[config.mk]
export PLATFORM = ihp-sg13g2
export DESIGN_NAME = layer_sched
export DESIGN_NICKNAME = d
export VERILOG_FILES = /design/src/rtl/layer_sched.sv
export SDC_FILE = /design/constraint.sdc
export NUM_CORES = 1
export LEC_CHECK = 0
export BUFFER_PORTS_ARGS = -buffer_cell sg13g2_buf_2
export CORE_ASPECT_RATIO = 0.75
export CORE_UTILIZATION = 50
export DETAILED_ROUTE_END_ITERATION = 7
export MAX_ROUTING_LAYER = Metal4
export PLACE_DENSITY = 0.82
export SLEW_MARGIN = 20
export SYNTH_ARGS = -nofsm -noshare
export SYNTH_HDL_FRONTEND = slang
export SYNTH_SLANG_ARGS = --single-unit
[constraint.sdc]
create_clock -name clk -period 1.46 [get_ports clk]
set_input_delay 0.146 -clock clk [delete_from_list [all_inputs] [get_ports clk]]
set_output_delay 0.146 -clock clk [all_outputs]
set_load 0.02 [all_outputs]
[src/rtl/layer_sched.sv]
`default_nettype none
// ============================================================================
//  Module      : layer_sched
//  Description : Convolution layer step scheduler. Walks the nested loop
//                c (ofmap) / t (tile) / b (ifmap) / k (kernel position) for
//                layer C1 or C2 and offers one step per cycle over a
//                valid/ready handshake, flagging accumulator clear (first)
//                and output flush (last) steps.
//  Revision    : 1.0  initial release
// ============================================================================
`timescale 1ns/1ps
module layer_sched #(
    parameter int K         = 5,
    parameter int NB_TILE   = 4,
    parameter int NB_IFMAPS = 6,
    parameter int NB_OFMAPS = 16
) (
    input  logic        clk,
    input  logic        rst_n,
    input  logic        start,
    input  logic        layer_sel,
    input  logic        abort,
    output logic        busy,
    output logic        done,
    output logic        step_valid,
    input  logic        step_ready,
    output logic [4:0]  k_idx,
    output logic [2:0]  b_idx,
    output logic [3:0]  t_idx,
    output logic [3:0]  c_idx,
    output logic        first,
    output logic        last,
    output logic [13:0] step_cnt
);

    // Loop extents for the two supported layers
    localparam int KK   = K * K;
    localparam int C1_T = NB_TILE * NB_TILE;
    localparam int C1_B = 1;
    localparam int C1_C = 6;
    localparam int C2_T = 4;
    localparam int C2_B = NB_IFMAPS;
    localparam int C2_C = NB_OFMAPS;

    localparam logic [4:0]  K_MAX   = 5'(KK - 1);
    localparam logic [13:0] CNT_MAX = 14'h3FFF;

    typedef enum logic [1:0] {
        ST_IDLE = 2'd0,
        ST_RUN  = 2'd1,
        ST_DONE = 2'd2
    } state_t;

    state_t      r_state;
    state_t      w_state_nxt;

    // Per-layer maximum index values, latched at start
    logic [2:0]  r_b_max;
    logic [3:0]  r_t_max;
    logic [3:0]  r_c_max;

    logic [4:0]  r_k;
    logic [2:0]  r_b;
    logic [3:0]  r_t;
    logic [3:0]  r_c;
    logic [13:0] r_cnt;

    logic        w_run;
    logic        w_xfer;
    logic        w_launch;
    logic        w_k_wrap;
    logic        w_b_wrap;
    logic        w_t_wrap;
    logic        w_c_wrap;
    logic        w_at_end;

    assign w_run    = (r_state == ST_RUN);
    assign w_xfer   = w_run && step_ready;
    assign w_launch = (r_state == ST_IDLE) && start && !abort;
    assign w_k_wrap = (r_k == K_MAX);
    assign w_b_wrap = (r_b == r_b_max);
    assign w_t_wrap = (r_t == r_t_max);
    assign w_c_wrap = (r_c == r_c_max);
    assign w_at_end = w_k_wrap && w_b_wrap && w_t_wrap && w_c_wrap;

    // State register
    always_ff @(posedge clk or negedge rst_n) begin
        if (!rst_n) begin
            r_state <= ST_IDLE;
        end else begin
            r_state <= w_state_nxt;
        end
    end

    // Next-state logic; abort outranks both a transfer and start
    always_comb begin
        w_state_nxt = r_state;
        case (r_state)
            ST_IDLE: begin
                if (w_launch) begin
                    w_state_nxt = ST_RUN;
                end
            end
            ST_RUN: begin
                if (abort) begin
                    w_state_nxt = ST_IDLE;
                end else if (w_xfer && w_at_end) begin
                    w_state_nxt = ST_DONE;
                end
            end
            ST_DONE: begin
                w_state_nxt = ST_IDLE;
            end
            default: begin
                w_state_nxt = ST_IDLE;
            end
        endcase
    end

    // Latch the layer geometry when a layer is launched
    always_ff @(posedge clk or negedge rst_n) begin
        if (!rst_n) begin
            r_b_max <= 3'd0;
            r_t_max <= 4'd0;
            r_c_max <= 4'd0;
        end else if (w_launch) begin
            r_b_max <= layer_sel ? 3'(C2_B - 1) : 3'(C1_B - 1);
            r_t_max <= layer_sel ? 4'(C2_T - 1) : 4'(C1_T - 1);
            r_c_max <= layer_sel ? 4'(C2_C - 1) : 4'(C1_C - 1);
        end
    end

    // Nested loop counters, innermost k, advancing only on a transfer
    always_ff @(posedge clk or negedge rst_n) begin
        if (!rst_n) begin
            r_k <= 5'd0;
            r_b <= 3'd0;
            r_t <= 4'd0;
            r_c <= 4'd0;
        end else if (w_launch) begin
            r_k <= 5'd0;
            r_b <= 3'd0;
            r_t <= 4'd0;
            r_c <= 4'd0;
        end else if (w_xfer && !abort) begin
            r_k <= w_k_wrap ? 5'd0 : r_k + 5'd1;
            if (w_k_wrap) begin
                r_b <= w_b_wrap ? 3'd0 : r_b + 3'd1;
                if (w_b_wrap) begin
                    r_t <= w_t_wrap ? 4'd0 : r_t + 4'd1;
                    if (w_t_wrap) begin
                        r_c <= w_c_wrap ? 4'd0 : r_c + 4'd1;
                    end
                end
            end
        end
    end

    // Accepted-step counter, saturating, held between layers
    always_ff @(posedge clk or negedge rst_n) begin
        if (!rst_n) begin
            r_cnt <= 14'd0;
        end else if (w_launch) begin
            r_cnt <= 14'd0;
        end else if (w_xfer && !abort && (r_cnt != CNT_MAX)) begin
            r_cnt <= r_cnt + 14'd1;
        end
    end

    // Outputs depend only on registered state, never on step_ready
    assign busy       = (r_state != ST_IDLE);
    assign done       = (r_state == ST_DONE);
    assign step_valid = w_run;
    assign k_idx      = r_k;
    assign b_idx      = r_b;
    assign t_idx      = r_t;
    assign c_idx      = r_c;
    assign first      = w_run && (r_k == 5'd0) && (r_b == 3'd0);
    assign last       = w_run && w_k_wrap && w_b_wrap;
    assign step_cnt   = r_cnt;

endmodule
`default_nettype wire

==> results of run 1 <==
-- cells in the final DEF, fill, tap and decap left out, drive strengths merged --
cell / count
buf: 71
dfrbpq: 35
a21oi: 23
o21ai: 17
nor2: 17
inv: 16
nand3: 14
nor3: 13
or3: 12
nand2: 10
nand4: 6
and3: 5
nor2b: 4
and2: 4
or4: 4
nand3b: 4
xnor2: 4
nand2b: 4
or2: 3
mux2: 3
nor4: 3
a22oi: 2
and4: 2
xor2: 1
a21o: 1
-- how the worst min path moves through the flow --
stage	end	startpoint	cells after the start
after global routing	r_t_max[2]	layer_sel	2
after global placement	r_t_max[2]	r_t_max[2]	2
after CTS	r_t_max[2]	layer_sel	2
after detailed placement	r_t_max[2]	r_t_max[2]	2
after floorplan	r_t_max[2]	layer_sel	1
final	r_t_max[2]	layer_sel	2
-- per-layer routing --
layer | vias to the layer above | GRT usage, %
Metal5 | - | -
Metal4 | 0 | 0.179
Metal3 | 29 | 10.6
Metal2 | 784 | 17.7
Metal1 | 913 | -
-- flip-flops by register name, indices dropped and copies added (netlist names) --
name / flops
step_cnt: 14
k_idx: 5
c_idx: 4
t_idx: 4
b_idx: 3
r_state: 2
r_t_max: 2
r_c_max: 1
-- worst register-to-register path, stage by stage, from the launching register on --
cell,delay (ps)
dfrbpq_1,250
nor3_2,150
and3_1,200
buf_1,130
nand3_1,210
or3_2,220
a21oi_1,90
-- where the power goes --
part	total, uW	internal (uW)	switching (uW)
clock network	466	236	230
logic	146	57.5	88.6
registers	1360	1330	28.0
total	1970	1620	346
-- cells by family (layout without fill, tap and decap cells) --
kind of cell / count (synthesis) / count (layout)
xor+xnor: 5 / 5
buf+inv: 19 / 87
simple gates: 105 / 105
flops: 35 / 35
mux: 3 / 3
compound gates: 43 / 43
-- layout make-up --
type / count / area [sq um] / area share, %
Sequential cell: 35 / 1710 / 42.1
Multi-Input combinational cell: 156 / 1610 / 39.5
Timing Repair Buffer: 62 / 528 / 13.0
Clock buffer: 9 / 131 / 3.21
Inverter: 11 / 59.9 / 1.47
Clock inverter: 5 / 27.2 / 0.669
-- through the flow --
step / area (sq um) / total power (uW) / hold WS (ps) / setup WS [ps] / utilization (%)
2_1_floorplan: 3460 / 1450 / 227 / 247 / -
3_3_place_gp: 3890 / 1510 / 289 / 156 / 59.8
3_5_place_dp: 3890 / 1520 / 291 / 132 / 59.8
4_1_cts: 4040 / 1970 / 62.0 / 120 / 62.2
5_1_grt: 4070 / 2030 / 53.6 / 15.5 / 62.6
6_report: 4070 / 1970 / 68.1 / 82.3 / 62.6
-- repair_timing --
action,4_1_cts,5_1_grt
hold buffers,0,0
setup buffers,0,3
setup endpoints to repair,0,1
==> impl_metrics.csv, run 1 <==
group,metric,value,unit
route,top_layer,"Metal4",
grt,track_usage,9.64,%
synth,ys_warn_count,1,
setup_path,critical_path.max_stage_delay,250,ps
synth,yosysUniqueCellTypes,32,
route,drt-metal2-wl,3.48,mm
synth,synth_area,3460,sq um
grt,grt_pass1_vias,1736,
synth,yosysSeqAreaShare,49.6,%
clock_network,cts.root.buffer_cell,"buf_4",
clock_network,cts_tree,"done",
setup_path,crit_path_end,"t_idx[0]",
run_status,status,"finished, final reports clean",
route,wl_metal4,120,um
clock_network,clock-sinks,35,
pwr,powerDensity,484,nW/um^2
synth,yosys_most_used_dff,"dfrbpq_1",
setup_path,slowest_stage,"dfrbpq_1",
sta,final_hold_viol_count,0,
grt,overflow,0,
setup_path,r2r-start,"k_idx[0]",
floorplanning,ioPinCount,41,
setup_path,critPathBufInv,1,
synth,synth_area_per_cell,16.5,sq um
hold_path,hold_class,"primary input to flip-flop",
route,first_pass_iters,4,
floorplanning,die-area,14000,sq um
route,vias_per_cell,6.21,
finish,nets,281,
synth,netlist_top_cells_area,"dfrbpq_1, a21oi_1, o21ai_1",
finish,synthToLayoutAreaGrowth,17.6,%
route,drt_wl_total,6.64,mm
sta,drv_fanout,0,
setup_path,reg2regPathDepth,6,
route,drtAntennaViolNets,0,
placement,dp.cells,261,
placement,port_buffers,40,
sta,maxSlewViolCount,0,
finish,diodes,0,
synth,yosysMostFrequentCell,"dfrbpq_1",
grt,antenna_found_initial,0,
setup_path,cp_cell_sequence,"nor3_2, and3_1, buf_1, nand3_1, or3_2, a21oi_1",
synth,synth_comb_area_leader,"simple AND/OR/NAND/NOR gates",
flow_run,maxCapViolCount,0,
synth,yosysTopAreaCell,"dfrbpq_1",
floorplanning,rows,18,
synth,ys_top_cells_by_count,"dfrbpq_1, a21oi_1, nor2_1, o21ai_1, nand3_1",
finish,fillers,345,
sta,rsz0062_at_grt,"no",
sta,setup-violations-final,0,
setup_path,path_max_fanout,7,
grt,grt_pass1_wl,10.5,mm
finish,layout.cells.non_filler,278,
sta,worst_pin_slew,304,ps
clock_network,max-clock-path-buffers,2,
placement,dpl.hpwl,5.09,mm
synth,synth-xor-area-share,2.10,%
floorplanning,initial_core_util,53.2,%
setup_path,worst_ep_required_time,1550,ps
sta,tns,0,ps
route,wl_per_cell,23.9,um
setup_path,crit_family,"simple AND/OR/NAND/NOR gates",
pwr,ir_drop,0.00351,V
sta,clock.fmax,726,MHz
route,route.metal3.wl,3.04,mm
pwr,power.leakage,0.170,uW
setup_path,cp.depth,6,
route,first_iter_violations,59,
setup_path,worstSetupPathType,"flip-flop to flip-flop",
route,vias,1726,
synth,synth_nets,216,
setup_path,start_kind,"flip-flop",
sta,skew,4.34,ps
clock_network,htreeDepth,3,
synth,yosys.area_share.simple,31.2,%
synth,synth.ff_latch_count,35,
setup_path,worst-r2r-setup-slack,80,ps
synth,synth_mux_area_share,1.57,%
synth,synth_compound_area_share,11.6,%
sta,period_needed,1380,ps
sta,relSlewSlack,87.9,%
clock_network,clkLatencyLatePin,220,ps
setup_path,crit_path_start,"k_idx[0]",
synth,synth_top_area_share,49.6,%
floorplanning,die_w,131,um
route,drcViolationCount,0,
setup_path,crit_arrival,1470,ps
floorplanning,die_h,107,um
sta,layout_worst_path_cycle_share,94.4,%
floorplanning,coreArea,6500,sq um
clock_network,cts.reportedPaths.clkPinSlew,40,ps
floorplanning,num_tap_cells,0,
finish,drive_gt1_share,21.9,%
setup_path,r2r_end,"t_idx[0]",
synth,syn_inst,210,
setup_path,critPathCaptureType,"flip-flop",
clock_network,cts_buffers,9,
placement,gp_congestion,0.599,
grt,grt_max_degree,9,
clock_network,cts_resized,0,
Note: power is estimated with default switching activity, not from simulation.
==> inputs of run 2 (changes only) <==
Clock period 1.46 ns to 1.6 ns, I/O delays scaled along.
==> run 2 against run 1 <==
- sequential share of layout area is 0.63 points higher
- non-clock buffer count down 8
- cell area is 1.5% lower
- clock skew shrank 1.1 ps
- global-route usage is 0.53 points higher
- routed wire length down 0.53%
- worst setup slack improved by 160 ps
- maximum frequency is 1.7% higher
- core utilization down 0.92 points
- combinational power fell by 10%
- largest power group unchanged
==> impl_metrics.csv, run 2 (synthesis gave the netlist of run 1 again) <==
group,metric,value,unit
setup_path,worst_ep_required_time,1710,ps
clock_network,holdBufCountCts,0,
floorplanning,initial_core_util,53.2,%
pwr,combPwrFrac,7.3,%
route,drcViolationCount,0,
flow_run,maxCapViolCount,0,
grt,gr-usage-metal3,11.1,%
sta,period_needed,1350,ps
floorplanning,coreArea,6500,sq um
clock_network,htreeDepth,3,
grt,grtUsagemetal2,18.8,%
hold_path,hold_class,"primary input to flip-flop",
clock_network,cts.reportedPaths.clkPinSlew,40,ps
sta,relSlewSlack,85.7,%
grt,grt_pass1_vias,1810,
route,drt_wl_total,6.61,mm
finish,nets,273,
setup_path,crit_arrival,1470,ps
pwr,internal_power,1480,uW
grt,grt_pass1_wl,11.2,mm
clock_network,cts_buffers,9,
finish,diodes,0,
sta,maxSlewViolCount,0,
pwr,ir_drop,0.00417,V
route,vias,1686,
route,wl_metal4,161,um
sta,drv_fanout,0,
floorplanning,die_h,107,um
pwr,switchingPower,314,uW
route,drt-metal2-wl,3.49,mm
pwr,swShare,17.5,%
sta,worst_pin_slew,358,ps
finish,postLayoutCellArea,4010,sq um
clock_network,cts_resized,0,
sta,rsz0062_at_grt,"no",
finish,drive_gt1_share,22.2,%
route,first_iter_violations,64,
pwr,p_clk_share,23.7,%
sta,setup-violations-final,0,
grt,grt_busiest_layer,"Metal2",
route,wl_per_cell,24.5,um
floorplanning,ioPinCount,41,
setup_path,start_kind,"flip-flop",
clock_network,clkLatencyLatePin,230,ps
placement,gp_congestion,0.598,
finish,final_common_cell,"buf_2",
finish,mostFrequentLayoutCells,"buf_2, dfrbpq_1, a21oi_1",
finish,synthToLayoutAreaGrowth,15.9,%
clock_network,max-clock-path-buffers,2,
clock_network,cts.root.buffer_cell,"buf_4",
route,route.metal3.wl,2.96,mm
clock_network,cts_tree,"done",
floorplanning,die_w,131,um
sta,skew,3.26,ps
setup_path,critPathCaptureType,"flip-flop",
sta,clock.fmax,738,MHz
placement,port_buffers,40,
setup_path,worstSetupPathType,"flip-flop to flip-flop",
route,drtAntennaViolNets,0,
finish,largest_reg_flops,14,
floorplanning,rows,18,
clock_network,cts_setup_buffers,0,
sta,tns,0,ps
grt,track_usage,10.2,%
route,vias_per_cell,6.24,
placement,place_area,3850,sq um
route,first_pass_iters,4,
placement,dpl.hpwl,5.08,mm
setup_path,path_max_fanout,7,
clock_network,clock-sinks,35,
pwr,powerDensity,448,nW/um^2
grt,overflow,0,
sta,layout_worst_path_cycle_share,84.7,%
pwr,pwr-share-seq,69.0,%
sta,final_hold_viol_count,0,
floorplanning,num_tap_cells,0,
pwr,power.leakage,0.173,uW
floorplanning,die-area,14000,sq um
grt,grt_use_metal4,0.143,%
grt,grt_max_degree,9,
grt,antenna_found_initial,0,
run_status,status,"finished, final reports clean",
run 2: cell types whose count changed in the layout (fill, tap and decap cells not counted), sizes merged:
cell,change
buf,-8
run 2: power groups by stage:
stage	logic (uW)	clock network, uW	registers (uW)
after floorplan	68.6	0	1260
after CTS	132	436	1240
after global placement	129	0	1250
after detailed placement	131	0	1250
after global routing	146	481	1240
final	131	425	1240
run 2: worst max-delay path: stages (launching register included):
cell      delay, ps
dfrbpq_1        190
nand2b_2        130
inv_1            80
nand3b_1        320
buf_1           210
a21oi_1         110
a21oi_1          80
a21o_1          120
run 2: layout make-up:
cell class	count	area, sq um
clock buffers	9	131
clock inverters	5	27.2
fillers	349	2490
inverters	11	59.9
multi-input cells	156	1610
flip-flops and latches	35	1710
repair buffers	54	468
run 2: path summary, 6_finish.rpt:
check / slack [ps] / cells past startpoint / to / from
setup / recovery: 250 / 7 / k_idx[4] / r_state[1]
hold / removal: 90 / 2 / r_t_max[2] / layer_sel
setup reg to reg: 250 / 7 / k_idx[4] / r_state[1]
hold reg to reg: 310 / 2 / r_t_max[2] / r_t_max[2]
max in group asynchronous: 930 / 3 / step_cnt[13] / rst_n
min in group asynchronous: 180 / 1 / k_idx[1] / rst_n
run 2: per-layer routing:
metal	vias up	share of wire, %
Metal5	-	0
Metal1	897	-
Metal3	39	45
Metal4	0	2.4
Metal2	750	53
run 2: through the flow:
stage / setup WS (ps) / hold WS (ps) / utilization (%) / instances / total power (uW)
floorplan: 387 / 241 / - / 210 / 1320
global placement: 314 / 287 / 59.2 / 256 / 1380
detailed placement: 289 / 292 / 59.2 / 256 / 1380
CTS: 247 / 82.5 / 61.7 / 270 / 1810
global route: 125 / 77.2 / 61.7 / 270 / 1870
finish: 245 / 87.8 / 61.7 / 270 / 1790
